File: config.mk
export PLATFORM = ihp-sg13g2
export DESIGN_NAME = ws2812b_frame_sched
export DESIGN_NICKNAME = d
export VERILOG_FILES = /design/src/rtl/ws2812b_frame_sched.sv
export SDC_FILE = /design/constraint.sdc
export NUM_CORES = 1
export LEC_CHECK = 0
export ABC_AREA = 1
export BUFFER_PORTS_ARGS = -buffer_cell sg13g2_buf_2
export CAP_MARGIN = 20
export CORE_UTILIZATION = 49
export CTS_CLUSTER_SIZE = 4
export DETAILED_ROUTE_END_ITERATION = 10
export PLACE_DENSITY = 0.74
export SYNTH_ARGS = -nofsm -noshare
export SYNTH_HDL_FRONTEND = slang
export SYNTH_SLANG_ARGS = --single-unit
File: constraint.sdc
create_clock -name clk -period 4.36 [get_ports clk]
set_input_delay 0 -clock clk [delete_from_list [all_inputs] [get_ports clk]]
set_output_delay 0 -clock clk [all_outputs]
set_load 0.01 [all_outputs]
File: src/rtl/ws2812b_frame_sched.sv
// WS2812B VU-meter frame scheduler: level intake, peak-marker hold/decay,
// one serializer frame per refresh tick, and a registered per-LED colour lookup.
module ws2812b_frame_sched #(
   parameter int unsigned FRAME_CYCLES     = 1666667,
   parameter int unsigned PEAK_HOLD_FRAMES = 30,
   parameter int unsigned DECAY_STEP       = 1
) (
   input  logic        clk,
   input  logic        reset,
   input  logic        enable,
   input  logic        level_valid,
   output logic        level_ready,
   input  logic [15:0] level_data,
   input  logic [15:0] max_count,
   input  logic [15:0] seg1_end,
   input  logic [15:0] seg2_end,
   input  logic [23:0] color0,
   input  logic [23:0] color1,
   input  logic [23:0] color2,
   input  logic [23:0] peak_color,
   output logic        frame_start,
   input  logic        frame_done,
   input  logic        pix_req,
   input  logic [15:0] pix_idx,
   output logic        pix_valid,
   output logic [23:0] pix_color,
   output logic [15:0] on_count,
   output logic [15:0] peak_pos,
   output logic        overrun
);

   localparam int unsigned CW = (FRAME_CYCLES > 2) ? $clog2(FRAME_CYCLES) : 1;
   localparam int unsigned HW = (PEAK_HOLD_FRAMES > 0) ? $clog2(PEAK_HOLD_FRAMES + 1) : 1;
   localparam logic [CW-1:0] TICK_AT   = CW'(FRAME_CYCLES - 1);
   localparam logic [HW-1:0] HOLD_INIT = HW'(PEAK_HOLD_FRAMES);
   localparam logic [15:0]   STEP      = 16'(DECAY_STEP);

   typedef enum logic [2:0] {
      S_IDLE,
      S_WAIT,
      S_LATCH,
      S_START,
      S_RUN
   } state_t;

   state_t        state_q, state_d;
   logic [CW-1:0] cnt_q, cnt_d;
   logic [HW-1:0] hold_q, hold_d;
   logic [15:0]   pend_q, pend_d;
   logic [15:0]   on_q, on_d;
   logic [15:0]   peak_q, peak_d;
   logic          ovr_q, ovr_d;
   logic          pv_q, pv_d;
   logic [23:0]   pc_q, pc_d;
   logic          tick;
   logic [15:0]   n_lvl;
   logic [15:0]   decayed;
   logic [23:0]   col;

   assign tick        = enable && (cnt_q == TICK_AT);
   assign level_ready = (state_q != S_LATCH);
   assign n_lvl       = (pend_q < max_count) ? pend_q : max_count;
   assign decayed     = (peak_q > STEP) ? peak_q - STEP : '0;

   always_comb begin
      state_d     = state_q;
      cnt_d       = cnt_q;
      hold_d      = hold_q;
      pend_d      = pend_q;
      on_d        = on_q;
      peak_d      = peak_q;
      ovr_d       = ovr_q;
      frame_start = 1'b0;

      if (state_q == S_IDLE) begin
         cnt_d = '0;
      end else if (enable) begin
         cnt_d = tick ? '0 : cnt_q + 1'b1;
      end

      if (level_valid && level_ready) begin
         pend_d = level_data;
      end

      unique case (state_q)
         S_IDLE: begin
            if (enable) state_d = S_WAIT;
         end
         S_WAIT: begin
            if (!enable)   state_d = S_IDLE;
            else if (tick) state_d = S_LATCH;
         end
         S_LATCH: begin
            state_d = S_START;
            on_d    = n_lvl;
            if (n_lvl >= peak_q) begin
               peak_d = n_lvl;
               hold_d = HOLD_INIT;
            end else if (hold_q != '0) begin
               hold_d = hold_q - 1'b1;
            end else begin
               peak_d = (decayed > n_lvl) ? decayed : n_lvl;
            end
         end
         S_START: begin
            if (!enable) begin
               state_d = S_IDLE;
            end else begin
               frame_start = 1'b1;
               state_d     = S_RUN;
            end
         end
         S_RUN: begin
            // a tick here is dropped; the running frame always completes
            if (tick) ovr_d = 1'b1;
            if (frame_done) state_d = enable ? S_WAIT : S_IDLE;
         end
         default: state_d = S_IDLE;
      endcase
   end

   always_comb begin
      if (pix_idx >= max_count) begin
         col = '0;
      end else if (({1'b0, pix_idx} + 17'd1 == {1'b0, peak_q}) && (peak_q > on_q)) begin
         col = peak_color;
      end else if (pix_idx >= on_q) begin
         col = '0;
      end else if (pix_idx < seg1_end) begin
         col = color0;
      end else if (pix_idx < seg2_end) begin
         col = color1;
      end else begin
         col = color2;
      end
      pv_d = pix_req;
      pc_d = pix_req ? col : '0;
   end

   always_ff @(posedge clk or posedge reset) begin
      if (reset) begin
         state_q <= S_IDLE;
         cnt_q   <= '0;
         hold_q  <= '0;
         pend_q  <= '0;
         on_q    <= '0;
         peak_q  <= '0;
         ovr_q   <= 1'b0;
         pv_q    <= 1'b0;
         pc_q    <= '0;
      end else begin
         state_q <= state_d;
         cnt_q   <= cnt_d;
         hold_q  <= hold_d;
         pend_q  <= pend_d;
         on_q    <= on_d;
         peak_q  <= peak_d;
         ovr_q   <= ovr_d;
         pv_q    <= pv_d;
         pc_q    <= pc_d;
      end
   end

   assign on_count  = on_q;
   assign peak_pos  = peak_q;
   assign overrun   = ovr_q;
   assign pix_valid = pv_q;
   assign pix_color = pc_q;

endmodule

==> results of run 1 <==
## report_power, final
group	total [mW]	switching (mW)	internal, mW
logic	1.82	1.12	0.700
clock network	0.845	0.289	0.556
registers	1.76	0.171	1.59
total	4.42	1.58	2.84
## cell type report
class | instances | area, µm²
Fill cell | 1742 | 11600
Timing Repair Buffer | 379 | 3800
Clock inverter | 9 | 49.0
Clock buffer | 17 | 749
Multi-Input combinational cell | 956 | 8570
Sequential cell | 103 | 5050
Inverter | 171 | 967
## layout by cell type, fill, tap and decap left out
cell type      count
a21o_1             2
a21oi_1           85
a21oi_2            3
a221oi_1           7
a22oi_1           51
and2_1             7
and3_1             2
buf_1             71
buf_16            16
buf_2            241
buf_8              1
dfrbpq_1         103
dlygate4sd3_1     67
inv_1            162
inv_2             17
inv_4              1
mux2_1             8
nand2_1          259
nand2_2           38
nand2b_1          36
nand3_1          113
nand3b_1           3
nand4_1           18
nor2_1           140
nor2_2            14
nor2b_1           10
nor2b_2            3
nor3_1            34
nor3_2             5
nor4_1            18
nor4_2             1
o21ai_1           70
or2_1              1
xnor2_1           24
xor2_1             4
## what timing repair did
action | in CTS | in global routing
hold buffers | 67 | 0
gates resized for setup | 0 | 0
hold endpoints to repair | 46 | 0
## flip-flops by register name, summed over array words and instances (netlist names)
| signal | flops |
|---|---|
| cnt_q | 21 |
| pend_q | 16 |
| on_count | 16 |
| pix_valid | 1 |
| pix_color | 24 |
| hold_q | 5 |
| overrun | 1 |
| peak_pos | 16 |
| state_q | 3 |
## stage by stage
step | hold WS [ns] | setup WS, ns
after floorplan | 0.0322 | 2.25
after global placement | 0.108 | 1.69
after detailed placement | 0.105 | 1.56
after CTS | 0.0550 | 1.54
after global routing | 0.0487 | 1.18
final | 0.0720 | 1.50
## worst min-delay path, delay by kind of cell
family                 cells  cell delay [ns]
AND/OR/NAND/NOR            3             0.28
buffers and inverters      1             0.06
## cells by family after synthesis
| logic type | after synthesis | share of synthesized area, % |
|---|---|---|
| flip-flops | 103 | 32.7 |
| buffers and inverters | 236 | 11.8 |
| AND/OR/NAND/NOR | 702 | 38.1 |
| AO/OA/AOI/OAI | 218 | 13.8 |
| XOR/XNOR | 28 | 2.63 |
| multiplexers | 8 | 0.941 |
## worst min path at each step
stage | end | slack (ns) | cells past startpoint
after floorplan | pix_valid | 0.03 | 0
after global placement | pix_valid | 0.11 | 1
after detailed placement | pix_valid | 0.10 | 1
after CTS | cnt_q[9] | 0.05 | 4
after global routing | cnt_q[9] | 0.05 | 4
final | cnt_q[9] | 0.07 | 4
## per-layer routing
layer   vias to the layer above  global-route usage [%]  routed length (µm)
Metal3                      277                    18.5               17400
Metal5                        -                       0                   0
Metal2                     4165                    27.4               20100
Metal4                        0                   0.352                1620
Metal1                     4985                       -                   -
==> impl_results.md, run 1 <==
* Die height at 212 µm
* Crit-path max FO at 8
* Clock buffer count from CTS at 17
* Largest net degree at the start of global routing at 17
* Detailed router's first-iteration violation count at just over 500
* Total die area at between 0.04 and 0.05 mm²
* CP peak stage delay at roughly 0.29 ns
* Post-DR wirelength/cell at 23.9 µm
* Part of the cycle the worst path needs at 65.6%
* Number of setup violations in the final report at 0
* R2R Setup Slk at between 1.5 and 2 ns
* Tapcells at 0
* Clock Latency Late Sink at 0.30 ns
* Share of layout cells above drive strength 1 at roughly 21%
* Critical Path End Type: flop
* Netlist cell types at 35
* Register bit total from synthesis at 103
* Post-Route Utilization at 62.3%
* Row count at between 40 and 50
* R2r endpoint: peak_pos[6]
* I/O pin count at 242
* Gate Count Post-Synth at 1295
* Yosys top cell area share at about a third
* Drc violations at 0
* Post-synthesis sequential area ratio at roughly a third
* TritonRoute pass-1 iters at 5
* Ant. Diodes at 0
* Layout Cell Area excl Fill at 0.0192 mm²
* Dpl cell area at 0.0173 mm²
* Fin. max-slew vios at 0
* VDD IR-drop max at 0.00866 V
* Critical path buffers and inverters at 4
* Final min period at around 2.9 ns
* Max-Cap Viols at 0
* HPWL after DPL at 32.4 mm
* Effective utilization at floorplan at 50.1%
* CTS tree: built
* Clock Sinks at 103
* Vias per cell at 5.77
* Synthesized area per cell at about 12 µm²
* Final Non-Filler Cells at 1635
* FMAX at 350 MHz
* Max-fanout violation count at 1
* Nets@finish at 1810
* Vias in the first global route at 9323
* Area grow syn2layout at 24.2%
* CP max stage cell: nand3_1
* Cells on worst reg2reg path at 26
* Worst min path class: in -> reg
* Count leader, synth: nand2_1
* CTS clock-pin slew for the worst setup and hold paths at 0.03 ns
* Worst setup endpoint: peak_pos[6]
* Initial antenna violation count at 0
* Setup tns final at 0 ns
* Instance count on the critical path at 26
* Critical Path Start Type: flop
* Routed Antenna Nets at 0
* Global route overflow at 0
* Outcome: finished with violations
* Clock root buffer: buf_8
* Failing checks: fanout limit
* Setup CP Type: reg -> reg
* Vias at 9427
* Final Hold Fails at 0
* Placed instance count at approximately 1500
* Pwr Total at 4.42 mW
* Largest cells by area after synthesis: dfrbpq_1 (33%), nand2_1 (12%), nand3_1 (6.6%), nor2_1 (6.6%), inv_1 (5.4%)
* Unrepaired setup endpoints after global routing: no
* Clock Tree Buf Depth at 2
* Synthesized area at 0.0154 mm²
* Synth cell count leaders: nand2_1 (259), inv_1 (153), nor2_1 (140)
* Synth warn at 1
* Leakage at 830 nW
* Gpl congestion at 0.568
* Syn Nets at 1477
* PortBufs at 241
* Synth area leader: dfrbpq_1
* Crit. Startpoint: pend_q[3]
* Gr usage total at 11.3%
* H-tree depth at 4
* Setup Skew at 0.00600 ns
* Relative slew margins at 78.4%
* Largest delay share family, worst path: simple AND/OR/NAND/NOR gates
* Post-CTS Setup Repair Bufs at 0
* CP dominant cell by count: nand2_2
* Core footprint at 0.0308 mm²
* Worst-margin pin slew at 0.540 ns
* Required time of the critical path at 4.54 ns
* Die Span X at 212 µm
* Data arrival time at the worst-slack endpoint at roughly 3 ns
* Final WL at 39.0 mm
* Critical R2R Launch: pend_q[3]
* Main synth FF type: dfrbpq_1
* HP Start: enable
* Pwr dens at 231 mW/mm²
* Global-route wire length before repair at 60.1 mm
No activity file was read; power rests on OpenSTA's default activity.
==> inputs of run 2 (changes only) <==
Settings changed: PLACE_DENSITY 0.74 to 0.77.
Clock period 4.36 ns to 2.4 ns, I/O delays scaled along.
==> impl_results.md, run 2 (same netlist as run 1, synthesis figures left out) <==
* Max-Cap Viols at 0
* HPWL after DPL at 33.2 mm
* Final WL at 43.0 mm
* Effective utilization at floorplan at 50.1%
* Unrepaired setup endpoints after global routing: yes
* Share of layout cells above drive strength 1 at 23.8%
* Commonest non-fill, non-tap cells in the layout: buf_2 (259), nand2_1 (236), inv_1 (160)
* Setup Skew at 0.00363 ns
* Post-DR wirelength/cell at 25.0 µm
* Max reg flops at 24
* Fin. max-slew vios at 0
* R2r endpoint: peak_pos[2]
* Tapcells at 0
* Pwr Total at between 8 and 9 mW
* Crit-path max FO at 8
* Leakage at 798 nW
* Number of setup violations in the final report at 0
* R2R Setup Slk at 0.06 ns
* Failing checks: fanout limit
* Dpl cell area at 0.0177 mm²
* Layout Cell Area excl Fill at between 0.02 and 0.025 mm²
* Global route overflow at 0
* Vias in the first global route at 9694
* Clock Latency Late Sink at 0.30 ns
* Pwr dens at approximately 430 mW/mm²
* Critical Path Start Type: flop
* Nets@finish at about 1900
* CP max stage cell: dfrbpq_2
* Vias at a little over 10000
* Gr usage total at 12.3%
* Part of the cycle the worst path needs at 97.5%
* Commonest non-fill, non-tap cell in the layout: buf_2
* Global-route wire length before repair at 65.1 mm
* Required time of the critical path at around 2.6 ns
* I/O pin count at ~240
* CP peak stage delay at 0.20 ns
* Routed Antenna Nets at 0
* Area grow syn2layout at 31.6%
* Die height at 212 µm
* CP dominant cell by count: nand2_2
* Clock Sinks at around 100
* Crit. Startpoint: pend_q[4]
* Post-Route Utilization at 65.9%
* Total die area at 0.0451 mm²
* Final min period at 2.34 ns
* Die Span X at 212 µm
* Outcome: finished with violations
* Relative slew margins at ~83%
* Core footprint at 0.0308 mm²
* TritonRoute pass-1 iters at 5
* Worst-margin pin slew at 0.427 ns
* Clock buffer count from CTS at 17
* Final hold slack at 0.0262 ns
* Vias per cell at 5.88
* Setup CP Type: reg -> reg
* Critical Path End Type: flop
* Clock Tree Buf Depth at 2
* PortBufs at ~240
* Worst min path class: in -> async
* CTS clock-pin slew for the worst setup and hold paths at approximately 0.03 ns
* Row count at 46
* VDD IR-drop max at 0.0234 V
* Critical R2R Launch: pend_q[4]
* Data arrival time at the worst-slack endpoint at around 2.5 ns
* Initial antenna violation count at 0
* Ant. Diodes at 0
* Cells on worst reg2reg path at 28
* Clock root buffer: buf_8
* Largest net degree at the start of global routing at 17
* Fillers at 1592
* Drc violations at 0
* Max-fanout violation count at 1
* H-tree depth at 4
* Pre-CTS setup slack at -0.00512 ns
* Final Hold Fails at 0
* Setup tns final at 0 ns
* CTS tree: built
* FMAX at 427 MHz
* Worst setup endpoint: peak_pos[2]
* Final Non-Filler Cells at 1721
* Detailed router's first-iteration violation count at 747
* Placed instance count at between 1500 and 2000
* Gpl congestion at 0.569
* Setup ws final at 0.0601 ns
run 2: cell count changes in the layout (fill, tap and decap cells not counted), sizes merged:
cell	delta
buf	+69
dlygate4sd3	+17
run 2: what timing repair did:
| item | 4_1_cts | 5_1_grt |
|---|---|---|
| hold buffers | 84 | 0 |
| setup endpoints to repair | 9 | 33 |
| setup buffers | 3 | 21 |
| pin swaps | 2 | 45 |
| hold endpoints to repair | 43 | 0 |
| resized for setup | 5 | 60 |
run 2: critical path: cells and delay by family, from the launching register on:
kind	cells	cell delay (ns)
buffers and inverters	7	0.56
AND/OR/NAND/NOR	18	1.18
AO/OA/AOI/OAI	3	0.29
flip-flops	1	0.20
run 2: per-layer routing:
| metal | part of all wire, % | vias up | routed length, µm | global-route usage [%] |
|---|---|---|---|---|
| Metal4 | 6.7 | 11 | 2890 | 0.822 |
| Metal1 | - | 5148 | - | - |
| Metal5 | 0.32 | - | 139 | 0.0466 |
| Metal2 | 51 | 4535 | 22100 | 30.9 |
| Metal3 | 42 | 424 | 17900 | 18.9 |
run 2: how the worst min path moves through the flow:
stage,from,endpoint,slack [ns],cells past startpoint
2_1_floorplan,pix_req,pix_valid,0.03,0
3_5_place_dp,pix_req,pix_valid,0.10,1
3_3_place_gp,pix_req,pix_valid,0.10,1
4_1_cts,color1[18],pix_color[18],0.007,5
5_1_grt,reset,peak_pos[15],0.02,2
6_report,reset,on_count[13],0.03,2
run 2: power by group:
group / internal [mW] / total (mW) / switching (mW)
sequential: 2.89 / 3.15 / 0.260
clock: 1.01 / 1.53 / 0.523
combinational: 1.70 / 3.97 / 2.27
run 2: layout make-up:
type | count | area, µm² | area share [%]
multi-input combinational | 956 | 8710 | 42.9
sequential | 103 | 5050 | 24.9
timing repair buffer | 465 | 4770 | 23.5
inverter | 171 | 978 | 4.82
clock buffer | 17 | 749 | 3.69
clock inverter | 9 | 49.0 | 0.241
==> inputs of run 3 (changes only) <==
Settings changed: CORE_MARGIN set to 24, HOLD_SLACK_MARGIN set to 0.06.
==> impl_results.md, run 3 (same netlist as run 1, synthesis figures left out) <==
* Die Span X at 225 µm
* Row count at 46
* Clock root buffer: buf_8
* Gr usage total at 11.2%
* Vias in the first global route at just under 10000
* End of the worst hold path: on_count[11]
* HP Start: max_count[11]
* TritonRoute pass-1 iters at 5
* Pre-CTS setup slack at ~0.0034 ns
* Critical Path End Type: flop
* Post-DR wirelength/cell at between 20 and 30 µm
* Die height at between 200 and 250 µm
* Critical R2R Launch: pend_q[3]
* Cells on worst reg2reg path at 26
* VDD IR-drop max at 0.0114 V
* Share of layout cells above drive strength 1 at about a quarter
* Max-Cap Viols at 0
* Relative slew margins at 85.4%
* Final min period at 2.37 ns
* HPWL after DPL at 34.4 mm
* Crit-path max FO at 8
* Nets@finish at 1905
* Worst min path class: in -> reg
* Setup ws final at 0.0284 ns
* CTS tree: built
* Pwr dens at between 400 and 500 mW/mm²
* Vias at about 10000
* Setup CP Type: reg -> reg
* Metal4 WL at 2.90 mm
* Final hold slack at 0.0864 ns
* Fillers at 1540
* Clock Latency Late Sink at about 0.30 ns
* Clock Tree Buf Depth at 2
* Max reg flops at 24
* Gpl congestion at 0.578
* Required time of the critical path at 2.57 ns
* Outcome: finished with violations
* Largest net degree at the start of global routing at 17
* Tapcells at 0
* Fin. max-slew vios at 0
* H-tree depth at 4
* Clock Sinks at 103
* DRT Metal2 WL at approximately 23 mm
* Setup Skew at 0.00647 ns
* Unrepaired setup endpoints after global routing: yes
* Layout Cell Area excl Fill at 0.0204 mm²
* Commonest non-fill, non-tap cell in the layout: buf_2
* Ant. Diodes at 0
* Clock buffer count from CTS at 17
* Total die area at between 0.05 and 0.06 mm²
* R2R Setup Slk at 0.03 ns
* CTS clock-pin slew for the worst setup and hold paths at 0.03 ns
* FMAX at 422 MHz
* Global route overflow at 0
* Routed Antenna Nets at 0
* Worst hold stages at 5
* Dpl cell area at 0.0177 mm²
* I/O pin count at roughly 240
* Area grow syn2layout at 32.5%
* Commonest non-fill, non-tap cells in the layout: buf_2 (265), nand2_1 (245), inv_1 (156)
* Final Hold Fails at 0
* Data arrival time at the worst-slack endpoint at 2.55 ns
* Vias per cell at between 5 and 6
* Critical Path Start Type: flop
* Drc violations at 0
* Final WL at 44.3 mm
* Part of the cycle the worst path needs at 98.8%
* Initial antenna violation count at 0
* Leakage at 801 nW
* R2r endpoint: peak_pos[7]
* Max-fanout violation count at 1
* Detailed router's first-iteration violation count at 720
* PortBufs at between 200 and 250
* Failing checks: fanout limit
* Number of setup violations in the final report at 0
* Metal3 routed WL at 18.6 mm
* Post-Route Utilization at 66.4%
* Worst-margin pin slew at between 0.3 and 0.4 ns
* Core footprint at 0.0308 mm²
* Effective utilization at floorplan at 50.1%
* Global-route wire length before repair at 66.6 mm
## run 3: cell types whose count changed in the layout (fill, tap and decap cells not counted), sizes merged
cell,before,now
buf,398,402
dlygate4sd3,84,89
## run 3: how the worst max path moves through the flow
stage / startpoint / endpoint / slack, ns / cells after the start
after global placement: pend_q[4] / peak_pos[14] / 0.05 / 26
final: pend_q[3] / peak_pos[7] / 0.03 / 26
after floorplan: pend_q[3] / peak_pos[2] / 0.29 / 28
after global routing: pend_q[3] / peak_pos[7] / -0.14 / 26
after CTS: pend_q[3] / peak_pos[7] / 0.01 / 25
after detailed placement: pend_q[3] / peak_pos[13] / 0.003 / 26
## run 3: timing repair
action                                 CTS  global route
setup endpoints to repair                4            33
setup buffers                            1            34
gates resized for setup                  0            60
gates cloned                             0             0
hold buffers                            88             1
endpoints found under the hold margin   56             1
pin swaps                                1            58
## run 3: final cells by class
cell class	instances	area (µm²)	share of cell area, %
clock buffers	17	749	3.67
clock inverters	9	49.0	0.240
inverters	171	989	4.84
multi-input cells	956	8680	42.5
flip-flops and latches	103	5050	24.7
repair buffers	474	4920	24.1
## run 3: power by group
| group | internal, mW | switching [mW] |
|---|---|---|
| clock | 1.01 | 0.528 |
| combinational | 1.70 | 2.26 |
| sequential | 2.89 | 0.261 |
| total | 5.60 | 3.05 |
## run 3: critical path, stage by stage, from the launching register on
cell,delay (ns)
dfrbpq_2,0.20
nor2_2,0.07
nor2_1,0.05
nand3_1,0.06
nand2_2,0.06
nand2_2,0.03
nand2_2,0.04
nand2_2,0.03
nand2_2,0.04
nand2_2,0.03
nand2_2,0.04
nand2_2,0.04
nand2_2,0.11
buf_8,0.12
buf_16,0.08
o21ai_1,0.20
inv_2,0.09
a22oi_1,0.13
nand3_1,0.12
nor2_2,0.10
nand3b_1,0.14
buf_2,0.13
buf_8,0.09
nand3_1,0.04
nand2_1,0.08
nand3_1,0.06
nand2_1,0.06
## run 3: layer usage
metal	track usage, %	part of all wire [%]	vias to the layer above
Metal5	0	0.047	-
Metal4	0.463	6.5	2
Metal3	17.1	42	424
Metal2	28.6	51	4632
Metal1	-	-	5172
## run 3: through the flow
step                      setup TNS (ns)  std cells  power (mW)
after floorplan                        0       1295        5.58
after global placement                 0       1580        6.50
after detailed placement               0       1580        6.58
after CTS                              0       1695        8.34
after global routing               -1.80       1730        9.19
final                                  0       1730        8.65
